[config.mk]
export PLATFORM = asap7
export DESIGN_NAME = sap_datapath
export DESIGN_NICKNAME = d
export VERILOG_FILES = /design/src/rtl/sap_pkg.sv /design/src/rtl/sap_alu.sv /design/src/rtl/sap_datapath.sv
export SDC_FILE = /design/constraint.sdc
export NUM_CORES = 1
export LEC_CHECK = 0
export BUFFER_PORTS_ARGS = -buffer_cell BUFx4_ASAP7_75t_R
export CORE_ASPECT_RATIO = 0.9
export CORE_MARGIN = 1
export CORE_UTILIZATION = 32
export CORNER = BC
export CTS_BUF_LIST = BUFx8_ASAP7_75t_R
export DETAILED_ROUTE_END_ITERATION = 16
export GPL_TIMING_DRIVEN = 0
export PLACE_DENSITY_LB_ADDON = 0.2
export SLEW_MARGIN = 20
export SYNTH_ARGS = -nofsm -noshare
export SYNTH_HDL_FRONTEND = slang
export SYNTH_SLANG_ARGS = --single-unit
[constraint.sdc]
# times in ps, capacitances in fF
create_clock -name i_clock -period 688 [get_ports i_clock]
set_input_delay 34.4 -clock i_clock [delete_from_list [all_inputs] [get_ports i_clock]]
set_output_delay 34.4 -clock i_clock [all_outputs]
set_load 5 [all_outputs]
[src/rtl/sap_pkg.sv]
// Shared definitions for the SAP-1+ datapath and controller: opcodes,
// control-strobe bit positions, bus source select and the flags payload.
package sap_pkg;

  localparam int unsigned SAP_DATA_WIDTH = 8;
  localparam int unsigned SAP_ADDR_WIDTH = 4;
  localparam int unsigned SAP_OP_WIDTH   = SAP_DATA_WIDTH - SAP_ADDR_WIDTH;
  localparam int unsigned SAP_CTL_WIDTH  = 16;

  localparam logic [SAP_OP_WIDTH-1:0] OP_NOP = 4'h0;
  localparam logic [SAP_OP_WIDTH-1:0] OP_LDA = 4'h1;
  localparam logic [SAP_OP_WIDTH-1:0] OP_ADD = 4'h2;
  localparam logic [SAP_OP_WIDTH-1:0] OP_SUB = 4'h3;
  localparam logic [SAP_OP_WIDTH-1:0] OP_STA = 4'h4;
  localparam logic [SAP_OP_WIDTH-1:0] OP_LDI = 4'h5;
  localparam logic [SAP_OP_WIDTH-1:0] OP_JMP = 4'h6;
  localparam logic [SAP_OP_WIDTH-1:0] OP_JC  = 4'h7;
  localparam logic [SAP_OP_WIDTH-1:0] OP_JZ  = 4'h8;
  localparam logic [SAP_OP_WIDTH-1:0] OP_OUT = 4'he;
  localparam logic [SAP_OP_WIDTH-1:0] OP_HLT = 4'hf;

  // Bit positions of the controller's 16-bit control word
  localparam int unsigned CTL_HLT = 15;
  localparam int unsigned CTL_MI  = 14;
  localparam int unsigned CTL_RI  = 13;
  localparam int unsigned CTL_RO  = 12;
  localparam int unsigned CTL_IO  = 11;
  localparam int unsigned CTL_II  = 10;
  localparam int unsigned CTL_AI  = 9;
  localparam int unsigned CTL_AO  = 8;
  localparam int unsigned CTL_EO  = 7;
  localparam int unsigned CTL_SU  = 6;
  localparam int unsigned CTL_BI  = 5;
  localparam int unsigned CTL_OI  = 4;
  localparam int unsigned CTL_CE  = 3;
  localparam int unsigned CTL_CO  = 2;
  localparam int unsigned CTL_J   = 1;
  localparam int unsigned CTL_FI  = 0;

  typedef enum logic [2:0] {
    BUS_NONE = 3'd0,
    BUS_IR   = 3'd1,
    BUS_RAM  = 3'd2,
    BUS_A    = 3'd3,
    BUS_ALU  = 3'd4,
    BUS_PC   = 3'd5
  } bus_src_e;

  typedef struct packed {
    logic carry;
    logic zero;
  } sap_flags_t;

endpackage

[src/rtl/sap_alu.sv]
// Combinational add/subtract unit for the SAP-1+ datapath; subtract is A + ~B + 1.
module sap_alu
  import sap_pkg::*;
#(
  parameter int unsigned DATA_WIDTH = SAP_DATA_WIDTH
) (
  input  logic [DATA_WIDTH-1:0] a,
  input  logic [DATA_WIDTH-1:0] b,
  input  logic                  subtract,
  output logic [DATA_WIDTH-1:0] result_c,
  output logic                  carry_c,
  output logic                  zero_c
);

  logic [DATA_WIDTH-1:0] b_operand_c;
  logic [DATA_WIDTH:0]   sum_c;

  always_comb begin
    b_operand_c = subtract ? ~b : b;
    sum_c       = {1'b0, a} + {1'b0, b_operand_c} + (DATA_WIDTH+1)'(subtract);
    result_c    = sum_c[DATA_WIDTH-1:0];
    carry_c     = sum_c[DATA_WIDTH];
    zero_c      = (result_c == '0);
  end

endmodule

[src/rtl/sap_datapath.sv]
// SAP-1+ datapath: shared bus, A/B, ALU, flags, IR, PC, MAR, RAM and output register.
// Optional multi-driver bus check is enabled with the SAP_BUS_CHECK_EN macro.
module sap_datapath
  import sap_pkg::*;
#(
  parameter int unsigned DATA_WIDTH = SAP_DATA_WIDTH,
  parameter int unsigned ADDR_WIDTH = SAP_ADDR_WIDTH
) (
  input  logic                             i_clock,
  input  logic                             i_reset,
  input  logic                             i_halt,
  input  logic                             i_memory_address_in,
  input  logic                             i_ram_in,
  input  logic                             i_ram_out,
  input  logic                             i_instruction_in,
  input  logic                             i_instruction_out,
  input  logic                             i_register_a_in,
  input  logic                             i_register_a_out,
  input  logic                             i_alu_out,
  input  logic                             i_alu_subtract,
  input  logic                             i_register_b_in,
  input  logic                             i_register_output_in,
  input  logic                             i_program_counter_increment,
  input  logic                             i_program_counter_out,
  input  logic                             i_program_counter_jump,
  input  logic                             i_register_flags_in,
  input  logic                             i_prog_we,
  input  logic [ADDR_WIDTH-1:0]            i_prog_addr,
  input  logic [DATA_WIDTH-1:0]            i_prog_data,
  output logic [DATA_WIDTH-ADDR_WIDTH-1:0] o_opcode,
  output logic                             o_flag_overflow,
  output logic                             o_flag_zero,
  output logic [DATA_WIDTH-1:0]            o_out,
  output logic [DATA_WIDTH-1:0]            o_bus,
  output logic [ADDR_WIDTH-1:0]            o_pc,
  output logic                             o_bus_conflict
);

  localparam int unsigned RAM_DEPTH = 2 ** ADDR_WIDTH;

  logic [DATA_WIDTH-1:0] reg_a;
  logic [DATA_WIDTH-1:0] reg_b;
  logic [DATA_WIDTH-1:0] reg_ir;
  logic [DATA_WIDTH-1:0] reg_out;
  logic [ADDR_WIDTH-1:0] pc;
  logic [ADDR_WIDTH-1:0] mar;
  sap_flags_t            flags;
  logic [DATA_WIDTH-1:0] ram [RAM_DEPTH];

  bus_src_e              bus_src_c;
  logic [DATA_WIDTH-1:0] bus_c;
  logic [DATA_WIDTH-1:0] ram_rdata_c;
  logic [DATA_WIDTH-1:0] alu_result_c;
  logic                  alu_carry_c;
  logic                  alu_zero_c;

  sap_alu #(
    .DATA_WIDTH (DATA_WIDTH)
  ) u_alu (
    .a        (reg_a),
    .b        (reg_b),
    .subtract (i_alu_subtract),
    .result_c (alu_result_c),
    .carry_c  (alu_carry_c),
    .zero_c   (alu_zero_c)
  );

  assign ram_rdata_c = ram[mar];

  // Fixed-priority bus driver select; lower-priority drivers are ignored
  always_comb begin
    bus_src_c = BUS_NONE;
    if (i_instruction_out) begin
      bus_src_c = BUS_IR;
    end else if (i_ram_out) begin
      bus_src_c = BUS_RAM;
    end else if (i_register_a_out) begin
      bus_src_c = BUS_A;
    end else if (i_alu_out) begin
      bus_src_c = BUS_ALU;
    end else if (i_program_counter_out) begin
      bus_src_c = BUS_PC;
    end
  end

  always_comb begin
    bus_c = '0;
    unique case (bus_src_c)
      BUS_IR:  bus_c = DATA_WIDTH'(reg_ir[ADDR_WIDTH-1:0]);
      BUS_RAM: bus_c = ram_rdata_c;
      BUS_A:   bus_c = reg_a;
      BUS_ALU: bus_c = alu_result_c;
      BUS_PC:  bus_c = DATA_WIDTH'(pc);
      default: bus_c = '0;
    endcase
  end

  // Register file, flags and PC; halt freezes everything here
  always_ff @(posedge i_clock) begin
    if (i_reset) begin
      reg_a   <= '0;
      reg_b   <= '0;
      reg_ir  <= '0;
      reg_out <= '0;
      pc      <= '0;
      mar     <= '0;
      flags   <= '0;
    end else if (!i_halt) begin
      if (i_register_a_in)      reg_a   <= bus_c;
      if (i_register_b_in)      reg_b   <= bus_c;
      if (i_instruction_in)     reg_ir  <= bus_c;
      if (i_register_output_in) reg_out <= bus_c;
      if (i_memory_address_in)  mar     <= bus_c[ADDR_WIDTH-1:0];
      if (i_register_flags_in) begin
        flags.carry <= alu_carry_c;
        flags.zero  <= alu_zero_c;
      end
      if (i_program_counter_jump) begin
        pc <= bus_c[ADDR_WIDTH-1:0];
      end else if (i_program_counter_increment) begin
        pc <= pc + ADDR_WIDTH'(1);
      end
    end
  end

  // RAM is not reset; the load port wins over a bus write and works during halt
  always_ff @(posedge i_clock) begin
    if (!i_reset) begin
      if (i_prog_we) begin
        ram[i_prog_addr] <= i_prog_data;
      end else if (i_ram_in && !i_halt) begin
        ram[mar] <= bus_c;
      end
    end
  end

`ifdef SAP_BUS_CHECK_EN
  logic [4:0] bus_drivers_c;
  logic       bus_conflict;

  assign bus_drivers_c = {i_instruction_out, i_ram_out, i_register_a_out,
                          i_alu_out, i_program_counter_out};

  always_ff @(posedge i_clock) begin
    if (i_reset) begin
      bus_conflict <= 1'b0;
    end else if ($countones(bus_drivers_c) > 1) begin
      bus_conflict <= 1'b1;
      $display("ERROR: bus conflict, drivers {io,ro,ao,eo,co} = %b", bus_drivers_c);
    end
  end

  assign o_bus_conflict = bus_conflict;
`else
  assign o_bus_conflict = 1'b0;
`endif

  assign o_opcode        = reg_ir[DATA_WIDTH-1:ADDR_WIDTH];
  assign o_flag_overflow = flags.carry;
  assign o_flag_zero     = flags.zero;
  assign o_out           = reg_out;
  assign o_pc            = pc;
  assign o_bus           = bus_c;

endmodule
==> results of run 1 <==
## synthesized netlist by cell type, types with 20 or more instances
library cell,number,share of area (%)
NAND2x1,108,7.0
INVx1,125,4.1
AO21x1,139,9.0
NOR2x1,109,7.1
AOI21x1,20,1.7
OR3x1,53,3.4
OA21x2,31,2.3
OA211x2,93,8.0
AND2x2,48,3.1
DFFHQNx1,174,38
AND3x1,21,1.4
BUFx2,52,2.8
## worst max path at each step
stage / cells past startpoint / slack (ps) / endpoint
final: 11 / 311 / o_bus[6]
after global routing: 11 / 293 / o_bus[6]
after CTS: 11 / 306 / o_bus[6]
after detailed placement: 13 / 318 / ram[15][4]
after global placement: 13 / 314 / ram[15][4]
after floorplan: 12 / 384 / ram[10][4]
## metal layers
layer | vias up | track usage [%] | routed length (µm)
M5 | 0 | 1.87 | 66
M4 | 72 | 1.75 | 230
M2 | 5561 | 21.3 | 1620
M7 | - | 0 | 0
M3 | 416 | 15.8 | 1610
M6 | 0 | 0 | 0
M1 | 3845 | - | -
## logic make-up (layout without fill, tap and decap cells)
logic type	after synthesis	in the layout	share of synthesized area, %
compound gates	341	341	27.1
other cells	1	1	0.0324
buf+inv	202	286	9.00
xor+xnor	18	18	2.15
flops	174	174	37.6
simple gates	362	362	23.7
fa+ha+maj	4	4	0.443
## critical path, stage by stage (launching register included)
cell,delay (ps)
DFFHQNx1,49
INVx1,23
OA21x2,24
FAx1,30
NAND2x1,12
MAJx2,22
AO22x1,26
NAND3x1,17
AND3x1,24
NOR2x1,27
INVx1,11
BUFx4,23
## state kept, by name, summed over array words and instances (netlist names), named ones only
| register | cells |
|---|---|
| reg_a | 8 |
| o_flag_overflow | 1 |
| o_pc | 4 |
| ram | 128 |
| o_flag_zero | 1 |
| mar | 4 |
| o_out | 8 |
| reg_b | 8 |
| reg_ir | 8 |
## through the flow
stage | hold WS (ps) | worst slack (ps)
floorplan | 34.4 | 384
global placement | 35.4 | 314
detailed placement | 35.5 | 318
CTS | 6.53 | 306
global route | 7.69 | 293
finish | 10.5 | 311
## cell type report
cell class              instances  share of cell area, %
plain buffers                  77                   4.48
clock buffers                  17                   2.00
inverters                     125                   3.67
tie cells                       1                 0.0294
multi-input cells             725                   48.4
well taps                     142                   2.78
flip-flops and latches        174                   34.1
repair buffers                 54                   3.70
clock inverters                13                  0.910
## power breakdown
part	switching (mW)	total (mW)	internal, mW
Combinational	0.166	0.385	0.218
Clock	0.154	0.277	0.124
Sequential	0.0676	0.598	0.530
Total	0.388	1.26	0.872
==> key figures, run 1 <==
Final layout
  – Fin area: 149 µm²
  – # nets final: 1207
  – Final Non-Filler Cells: approximately 1300
  – Sequential cell area: 50.7 µm²
  – Ant. Diodes: 0
  – Area of the multi-input gates: 72.0 µm²
  – Filler cell count: 2078
  – Commonest cells after routing, fill and taps aside: 174 x DFFHQNx1, 139 x AO21x1, 125 x INVx1, 109 x NOR2x1, 108 x NAND2x1
  – Most common cell after layout, fill and taps aside: DFFHQNx1
  – Post-layout util: 36.0%
  – Area growth, synth to finish: 10.4%
  – Fraction of layout cells with a size suffix above 1: 32.0%

Global route
  – First-pass GRT wire length: 5170 µm
  – Largest net degree at the start of global routing: 17
  – Global Route Usage Sum: 8.36%
  – Vias in the first global route: 8659
  – Remaining Overflow, GRT: 0

Critical path
  – Worst-path fanout max: 6
  – CP arrival: about 340 ps
  – CP required: 654 ps
  – Worst setup path start: reg_b[0]
  – R2r setup slk: 347 ps
  – CP Capture Type: primary output
  – Reg-to-Reg End: ram[10][4]
  – RR Startpoint: reg_b[0]
  – Critical path startpoint category: register
  – Critical path type: register to primary output
  – Reg2reg path depth: 11

Power
  – PwrDens: 8460 nW/µm²
  – Total power: between 1 and 1.5 mW
  – Static Leak: 93.7 nW
  – Peak VDD IR: approximately 2.1 mV

Route
  – Via count: 9894
  – Initial DRC count: 180
  – # DRC: 0
  – Post-route ant nets: 0
  – Routed wire length: 3530 µm
  – Drt via density: 7.45
  – DRT Pass-1 Iters: 4
  – Routed len/inst: 2.65 µm

Timing
  – Setup TNS Final: 0 ps
  – Worst Clk Skew: 5.03 ps
  – Final Hold Fails: 0
  – Slew at the pin with the worst max-slew slack: slightly below 100 ps
  – Max-slew violations: 0
  – Worst slew margin relative to its limit: 69.6%
  – Peak Freq: 2650 MHz
  – Unrepaired setup endpoints after global routing: no
  – Tmin final: 377 ps
  – Final setup viols: 0
  – Fin crit share: 54.8%

Synth
  – Mapped Area: 135 µm²
  – Yosys cell types: 39
  – Syn avg cell area: between 0.1 and 0.15 µm²
  – Mapped Nets: 1134
  – Synthesis Warnings: 1
  – Sequential fraction of the synthesis area: 37.6%
  – Most used DFF post-synth: DFFHQNx1
  – Ys async rst share: 0%
  – Seq cells post-synth: 174
  – Post-Synthesis Cells: around 1100

CTS
  – Clock Tree Buf Depth: 2
  – CTS tree: done
  – Clk pin slew, worst setup/hold paths: between 10 and 15 ps
  – Clock root buffer: BUFx8
  – CTS Buf Count: 17
  – Clock latency on the worst-skew pair: approximately 50 ps
  – Cts hold-fix bufs: 0
  – # resized after CTS: 0
  – Setup bufs post-CTS: 0
  – H-tree level count: 4
  – Clk sinks: 174

Placed design
  – Cell Area, Placed: 145 µm²
  – Placed insts: around 1300
  – I/O Buffers: 54
  – Post-DP HPWL: 2660 µm
  – GPL Wtd Cong: 0.567

Worst hold path
  – Worst hold path depth: 3
  – WHS Endpoint: o_flag_overflow
  – Worst Hold Launch: i_register_flags_in
  – Hold Path Class: input port to register

Floorplanning
  – DIE HEIGHT: 21.5 µm
  – Die area: 508 µm²
  – Starting Density: 32.6%
  – # rows: 71
  – I/O Pins: 58
  – Die extent in x: ~24 µm
  – Core area: 414 µm²

Outcome
  – Outcome: complete, no violations

Flow run
  – Max-Cap Viols: 0
Power figures use the tool's default switching activity.
==> run 2: changes to the inputs <==
clock period = 360 ps   (was 688 ps; I/O delays follow)
==> run 2 against run 1 <==
Utilization is 0.26 points higher. Worst setup slack got worse by 300 ps. Non-clock buffer count increased by 11. Die area unchanged. Register-to-register slack got worse by 310 ps. Flip-flop and latch count is the same. Design area up 0.71%. Sequential power up 91%. Clock-buffer cell count is the same. Routed wire length rose by 0.14%. Via count rose by 0.17%. Hold slack worse by 5.8 ps. Critical path type unchanged. Largest power group unchanged.
==> key figures, run 2 (synthesized netlist as in run 1, its figures left out) <==
Outcome
  – Outcome: complete, no violations (unchanged)

Worst hold path
  – Hold Path Class: input port to register (unchanged)
  – Worst hold path depth: 3 (unchanged)
  – WHS Endpoint: reg_b[7] (was o_flag_overflow)
  – Worst Hold Launch: i_register_b_in (was i_register_flags_in)

Power
  – Total power: 2.42 mW (was 1.26 mW)
  – PwrDens: 16100 nW/µm² (was 8460 nW/µm²)
  – Static Leak: 94.8 nW (was 93.7 nW)
  – Sw power: 0.743 mW (was 0.388 mW)
  – Combinational share of power: 30.7% (was 30.5%)
  – Clock share of power: 22.0% (about the same)
  – Peak VDD IR: 4.04 mV (was 2.11 mV)
  – Register share of total power: 47.3% (was 47.5%)
  – Design internal power: 1.67 mW (was 0.872 mW)
  – Net Sw Frac: 30.8% (about the same)

Timing
  – Unrepaired setup endpoints after global routing: no (unchanged)
  – Fin crit share: 96.2%
  – Slew at the pin with the worst max-slew slack: 72.2 ps (was 97.3 ps)
  – Hold Slack: 4.68 ps (was 10.5 ps)
  – Max-slew violations: 0 (unchanged)
  – Worst slew margin relative to its limit: 77.4% (was 69.6%)
  – Worst Clk Skew: 5.31 ps (was 5.03 ps)
  – Tmin final: about 350 ps
  – Setup TNS Final: 0 ps (unchanged)
  – Final Hold Fails: 0 (unchanged)
  – Final Worst Setup Slack: 13.6 ps (was 311 ps)
  – Peak Freq: 2890 MHz
  – Final setup viols: 0 (unchanged)

Final layout
  – Fin area: 150 µm² (was 149 µm²)
  – Area of the multi-input gates: 72.1 µm² (was 72.0 µm²)
  – Final Non-Filler Cells: 1339 (was 1328)
  – Ant. Diodes: 0 (unchanged)
  – Number of flip-flops under the largest register name: 128 (unchanged)
  – Post-layout util: 36.2% (was 36.0%)
  – Reg with most FFs: ram (unchanged)
  – # nets final: 1218 (was 1207)
  – Most common cell after layout, fill and taps aside: DFFHQNx1 (unchanged)
  – Area growth, synth to finish: 11.1% (was 10.4%)
  – Filler cell count: 2080 (was 2078)
  – Fraction of layout cells with a size suffix above 1: 33.0% (was 32.0%)
  – Commonest cells after routing, fill and taps aside: 173 x DFFHQNx1, 139 x AO21x1, 124 x INVx1, 108 x NAND2x1, 107 x NOR2x1 (was 174 x DFFHQNx1, 139 x AO21x1, 125 x INVx1, 109 x NOR2x1, 108 x NAND2x1)
  – Sequential cell area: 50.8 µm² (was 50.7 µm²)

Placed design
  – Post-DP HPWL: 2660 µm (unchanged)
  – Placed insts: 1298 (unchanged)
  – GPL Wtd Cong: 0.567 (unchanged)
  – Cell Area, Placed: 145 µm² (unchanged)
  – Worst slack at placement: 5.94 ps (was 318 ps)
  – I/O Buffers: 54 (unchanged)

Critical path
  – CP required: 342 ps (was 654 ps)
  – Critical path type: register to primary output (unchanged)
  – Reg2reg path depth: 12 (was 11)
  – CP arrival: 328 ps (was 343 ps)
  – Critical path startpoint category: register (unchanged)
  – R2r setup slk: 41 ps (was 347 ps)
  – RR Startpoint: reg_a[0] (was reg_b[0])
  – Worst-path fanout max: 10 (was 6)
  – CP Capture Type: primary output (unchanged)
  – Reg-to-Reg End: ram[10][4] (unchanged)

Route
  – Routed len/inst: 2.64 µm (was 2.65 µm)
  – Via count: 9911 (was 9894)
  – Routed wire length: 3530 µm (about the same)
  – Initial DRC count: 179 (was 180)
  – DRT Pass-1 Iters: 4 (unchanged)
  – Post-route ant nets: 0 (unchanged)
  – # DRC: 0 (unchanged)
  – Drt via density: 7.40 (was 7.45)

CTS
  – Clk sinks: 174 (unchanged)
  – CTS Buf Count: 17 (unchanged)
  – Clock latency on the worst-skew pair: 52 ps (about the same)
  – Clk pin slew, worst setup/hold paths: 14 ps (about the same)
  – CTS tree: done (unchanged)
  – H-tree level count: 4 (unchanged)
  – Clock root buffer: BUFx8 (unchanged)
  – Clock Tree Buf Depth: 2 (unchanged)

Global route
  – Vias in the first global route: 8692 (was 8659)
  – Largest net degree at the start of global routing: 17 (unchanged)
  – First-pass GRT wire length: 5190 µm (was 5170 µm)
  – Remaining Overflow, GRT: 0 (unchanged)
  – Global Route Usage Sum: 8.39% (was 8.36%)

Floorplanning
  – I/O Pins: 58 (unchanged)
  – # rows: 71 (unchanged)
  – DIE HEIGHT: 21.5 µm (unchanged)
  – Die extent in x: 23.6 µm (unchanged)
  – Die area: 508 µm² (unchanged)
  – Core area: 414 µm² (unchanged)
  – Starting Density: 32.6% (unchanged)

Flow run
  – Max-Cap Viols: 0 (unchanged)
## run 2: changes by cell type in the layout (fill, tap and decap cells not counted), moves of 2 or more
cell / change
BUFx2: +3
BUFx3: +8
NOR2x1: -2
NOR2x2: +2
## run 2: critical path, cell delays in order (launching register included)
cell	delay (ps)
DFFHQNx1	37
BUFx3	21
INVx1	10
BUFx2	24
BUFx3	24
OA211x2	31
OR3x1	21
AO21x1	19
AO32x1	32
NOR2x2	19
INVx1	8
BUFx4	22
## run 2: power by group through the flow
stage	registers [mW]	clock network, mW	logic, mW
floorplan	1.15	0	0.637
global placement	1.17	0	0.730
detailed placement	1.17	0	0.730
CTS	1.14	0.537	0.738
global route	1.15	0.556	0.776
finish	1.14	0.530	0.743
## run 2: final cells by class
type / count / share of cell area, %
inverters: 125 / 3.65
repair buffers: 66 / 4.33
clock buffers: 17 / 1.98
tie cells: 1 / 0.0292
multi-input cells: 725 / 48.1
clock inverters: 13 / 0.904
flip-flops and latches: 174 / 33.8
plain buffers: 76 / 4.41
well taps: 142 / 2.76
## run 2: worst max-delay path by stage
stage / from / end / slack [ps] / depth (start not counted)
3_5_place_dp: i_alu_subtract / ram[15][4] / 6 / 13
2_1_floorplan: reg_a[0] / ram[10][4] / 69 / 11
6_report: register / o_bus[5] / 14 / 11
5_1_grt: register / o_bus[5] / 3 / 11
4_1_cts: reg_b[0] / o_bus[6] / 2 / 11
3_3_place_gp: i_alu_subtract / ram[15][4] / 3 / 13
## run 2: routing by layer
metal  vias up  part of all wire [%]  wire, µm  global-route usage (%)
M7           -                     0         0                       0
M6           0                     0         0                       0
M5           0                   1.8        65                    1.84
M4          72                   6.0       211                    1.81
M3         427                    46      1610                    15.9
M2        5545                    46      1640                    21.4
M1        3867                     -         -                       -
## run 2: what timing repair did
item / in CTS / in global routing
hold endpoints to repair: 9 / 0
gates resized for setup: 1 / 4
setup buffers: 2 / 5
pin swaps: 0 / 1
hold buffers: 5 / 0
endpoints found under the setup margin: 2 / 2
==> run 3: changes to the inputs <==
SYNTH_HIERARCHICAL = 1   (was not set)
SYNTH_MINIMUM_KEEP_SIZE = 0   (was not set)
==> run 3 against run 2 <==
Clock-buffer cell count increased by 3. First-iteration DRC count shrank 32%. Clock power about the same. Combinational power grew 11%. Synthesized cell count increased by 2.9%. Largest power group unchanged.
==> key figures, run 3 <==
Timing
  – Final setup viols: 0 (unchanged)
  – Worst slew margin relative to its limit: 71.7% (was 77.4%)
  – Fin crit share: 100% (was 96.2%)
  – Final Hold Fails: 0 (unchanged)
  – Worst Clk Skew: 4.62 ps (was 5.31 ps)
  – Unrepaired setup endpoints after global routing: yes (was no)
  – Peak Freq: 2780 MHz (was 2890 MHz)
  – Tmin final: 360 ps (was 346 ps)
  – Slew at the pin with the worst max-slew slack: 90.5 ps (was 72.2 ps)
  – Max-slew violations: 0 (unchanged)
  – Hold Slack: 2.95 ps (was 4.68 ps)
  – Setup TNS Final: 0 ps (unchanged)

Global route
  – Global Route Usage Sum: 8.44% (was 8.39%)
  – Largest net degree at the start of global routing: 17 (unchanged)
  – Remaining Overflow, GRT: 0 (unchanged)
  – Vias in the first global route: 9320 (was 8692)
  – First-pass GRT wire length: 5630 µm (was 5190 µm)

Critical path
  – Reg-to-Reg End: ram[11][6] (was ram[10][4])
  – CP arrival: 342 ps (was 328 ps)
  – Reg2reg path depth: 17 (was 12)
  – CP peak stage delay: 42 ps (was 37 ps)
  – CP required: 342 ps (about the same)
  – CP max stage cell: DFFHQNx1 (unchanged)
  – RR Startpoint: reg_a[0] (unchanged)
  – Worst path most repeated cell: BUFx6f
  – R2r setup slk: 5 ps (was 41 ps)
  – Critical path type: register to primary output (unchanged)
  – CP Capture Type: primary output (unchanged)
  – Crit-path cells: INVx2 -> AND2x4 -> AO21x1 -> FAx1 -> NAND2x1 -> MAJx2 -> AO22x1 -> OA211x2 -> XNOR2x2 -> INVx1 -> AO32x1 -> BUFx6f -> INVx3 -> NAND2x2 -> BUFx6f (was BUFx3 -> INVx1 -> BUFx2 -> BUFx3 -> OA211x2 -> OR3x1 -> AO21x1 -> AO32x1 -> NOR2x2 -> INVx1 -> BUFx4)
  – Worst-path fanout max: 4 (was 10)
  – Critical path startpoint category: register (unchanged)

Synth
  – Yosys cell types: 46 (was 39)
  – Synthesis Warnings: 33 (was 1)
  – Syn avg cell area: 0.129 µm² (was 0.122 µm²)
  – Synth area leader: DFFHQNx1 (unchanged)
  – Post-Synthesis Cells: 1134 (was 1102)
  – Synth top area share: 34.6% (was 37.6%)
  – Ys async rst share: 0% (unchanged)
  – Sequential fraction of the synthesis area: 34.6% (was 37.6%)
  – Top cells by count, synth: 174 x DFFHQNx1, 118 x INVx1, 108 x NAND2x1 (was 174 x DFFHQNx1, 139 x AO21x1, 125 x INVx1)
  – Mapped Area: 147 µm² (was 135 µm²)
  – Mapped Nets: 1166 (was 1134)
  – Synth top area cells: DFFHQNx1 35%, NAND2x1 6.4%, AO21x1 6.1% (was DFFHQNx1 38%, AO21x1 9.0%, OA211x2 8.0%)
  – Seq cells post-synth: 174 (unchanged)
  – Most frequent cell after synthesis: DFFHQNx1 (unchanged)
  – Most used DFF post-synth: DFFHQNx1 (unchanged)

Power
  – Sw power: 0.761 mW (was 0.743 mW)
  – Design internal power: 1.71 mW (was 1.67 mW)
  – Net Sw Frac: 30.8% (about the same)
  – Combinational share of power: 33.4% (was 30.7%)
  – PwrDens: 15200 nW/µm² (was 16100 nW/µm²)
  – Static Leak: 102 nW (was 94.8 nW)
  – Register share of total power: 45.3% (was 47.3%)
  – Clock share of power: 21.4% (was 22.0%)
  – Peak VDD IR: 3.93 mV (was 4.04 mV)

CTS
  – Clk sinks: 174 (unchanged)
  – Clock latency on the worst-skew pair: 51 ps (was 52 ps)
  – Clock root buffer: BUFx8 (unchanged)
  – CTS Buf Count: 17 (unchanged)
  – CTS tree: done (unchanged)
  – Clk pin slew, worst setup/hold paths: 14 ps (about the same)
  – H-tree level count: 4 (unchanged)
  – Clock Tree Buf Depth: 2 (unchanged)

Floorplanning
  – Core area: 450 µm² (was 414 µm²)
  – DIE HEIGHT: 22.3 µm (was 21.5 µm)
  – I/O Pins: 58 (unchanged)
  – Starting Density: 32.6% (about the same)
  – # rows: 74 (was 71)
  – Die area: 548 µm² (was 508 µm²)
  – Die extent in x: 24.6 µm (was 23.6 µm)

Flow run
  – Max-Cap Viols: 0 (unchanged)

Placed design
  – GPL Wtd Cong: 0.578 (was 0.567)
  – I/O Buffers: 53 (was 54)
  – Post-DP HPWL: 2920 µm (was 2660 µm)
  – Cell Area, Placed: 156 µm² (was 145 µm²)
  – Placed insts: 1335 (was 1298)

Final layout
  – Commonest cells after routing, fill and taps aside: 174 x DFFHQNx1, 115 x INVx1, 107 x NAND2x1, 103 x AO21x1, 72 x OAI21x1 (was 173 x DFFHQNx1, 139 x AO21x1, 124 x INVx1, 108 x NAND2x1, 107 x NOR2x1)
  – Reg with most FFs: ram (unchanged)
  – Ant. Diodes: 0 (unchanged)
  – Number of flip-flops under the largest register name: 128 (unchanged)
  – Area growth, synth to finish: 10.6% (was 11.1%)
  – Final Non-Filler Cells: 1376 (was 1339)
  – Fin area: 162 µm² (was 150 µm²)
  – Most common cell after layout, fill and taps aside: DFFHQNx1 (unchanged)
  – # nets final: 1251 (was 1218)
  – Fraction of layout cells with a size suffix above 1: 35.5% (was 33.0%)

Worst hold path
  – WHS Endpoint: o_flag_zero (was reg_b[7])
  – Worst Hold Launch: i_reset (was i_register_b_in)
  – Worst hold path depth: 3 (unchanged)
  – Hold Path Class: input port to register (unchanged)

Route
  – M3 WL: 1820 µm (was 1610 µm)
  – M4 WL: 243 µm (was 211 µm)
  – DRT Pass-1 Iters: 4 (unchanged)
  – Routed wire length: 3830 µm (was 3530 µm)
  – # DRC: 0 (unchanged)
  – Initial DRC count: 121 (was 179)
  – Post-route ant nets: 0 (unchanged)
  – Drt via density: 7.59 (was 7.40)
  – Wl on M2: 1720 µm (was 1640 µm)
  – Routed len/inst: 2.78 µm (was 2.64 µm)
  – Via count: 10500 (was 9911)

Outcome
  – Outcome: complete, no violations (unchanged)
## run 3: cell types whose count changed after synthesis, sizes merged, moves of 14 or more
cell	change
AND2	+22
AO21	-46
AOI221	+21
NOR2	-62
NOR3	+14
OA21	-19
OA211	-43
OAI21	+64
OR2	+58
OR3	-18
## run 3: worst max-delay path: cells and delay by family (launching register included)
family	cells	cell delay, ps
flops	1	42
fa+ha+maj	2	48
compound gates	4	89
buf+inv	5	53
xor+xnor	1	23
simple gates	3	35
## run 3: cell type report
| class | instances | area, µm² |
|---|---|---|
| clock inverters | 8 | 0.525 |
| tie cells | 1 | 0.0437 |
| flip-flops and latches | 174 | 50.7 |
| repair buffers | 68 | 6.82 |
| inverters | 120 | 5.34 |
| multi-input cells | 757 | 82.7 |
| plain buffers | 80 | 8.05 |
| fillers | 2163 | 288 |
| well taps | 148 | 4.32 |
| clock buffers | 20 | 3.50 |
## run 3: metal layers
metal / vias to the layer above / global-route usage [%] / share of wire (%)
M1: 4011 / - / -
M2: 5996 / 20.9 / 45
M3: 407 / 16.7 / 47
M4: 36 / 1.92 / 6.3
M5: 0 / 1.43 / 1.3
M6: 0 / 0 / 0
M7: - / 0 / 0
## run 3: metrics by stage
stage / total power, mW / util [%] / setup WS, ps
floorplan: 1.83 / - / 2.10
detailed placement: 1.95 / 34.7 / -28.4
finish: 2.47 / 36.0 / 0.0723
CTS: 2.48 / 36.0 / -10.2
global placement: 1.95 / 34.7 / -28.8
global route: 2.54 / 36.0 / -13.9
## run 3: worst max-delay path by stage
stage                  start         end  slack, ps
floorplan           reg_a[0]  ram[13][6]          2
CTS                 reg_a[0]    o_bus[6]        -10
global placement    reg_a[0]  ram[11][6]        -29
finish              reg_a[0]    o_bus[6]       0.07
global route        reg_a[0]    o_bus[6]        -14
detailed placement  reg_a[0]  ram[13][6]        -28
## run 3: cells by family after synthesis
group	count (synthesis)	share of synthesized area, %
AO/OA/AOI/OAI	355	29.4
XOR/XNOR	18	1.97
adder cells (fa/ha/maj)	6	0.587
buffers and inverters	202	9.08
flip-flops	174	34.6
other	1	0.0299
AND/OR/NAND/NOR	378	24.3
## run 3: power groups by stage
stage	sequential [mW]	clock, mW	combinational (mW)
global placement	1.14	0	0.809
finish	1.12	0.527	0.824
detailed placement	1.14	0	0.813
CTS	1.12	0.532	0.826
floorplan	1.13	0	0.703
global route	1.13	0.551	0.861
## run 3: repair_timing
action / CTS / global route
resized for setup: 14 / 3
setup endpoints to repair: 18 / 35
cloned: 0 / 0
setup buffers: 6 / 4
pin swaps: 7 / 5
hold endpoints to repair: 10 / 0
hold buffers: 5 / 0
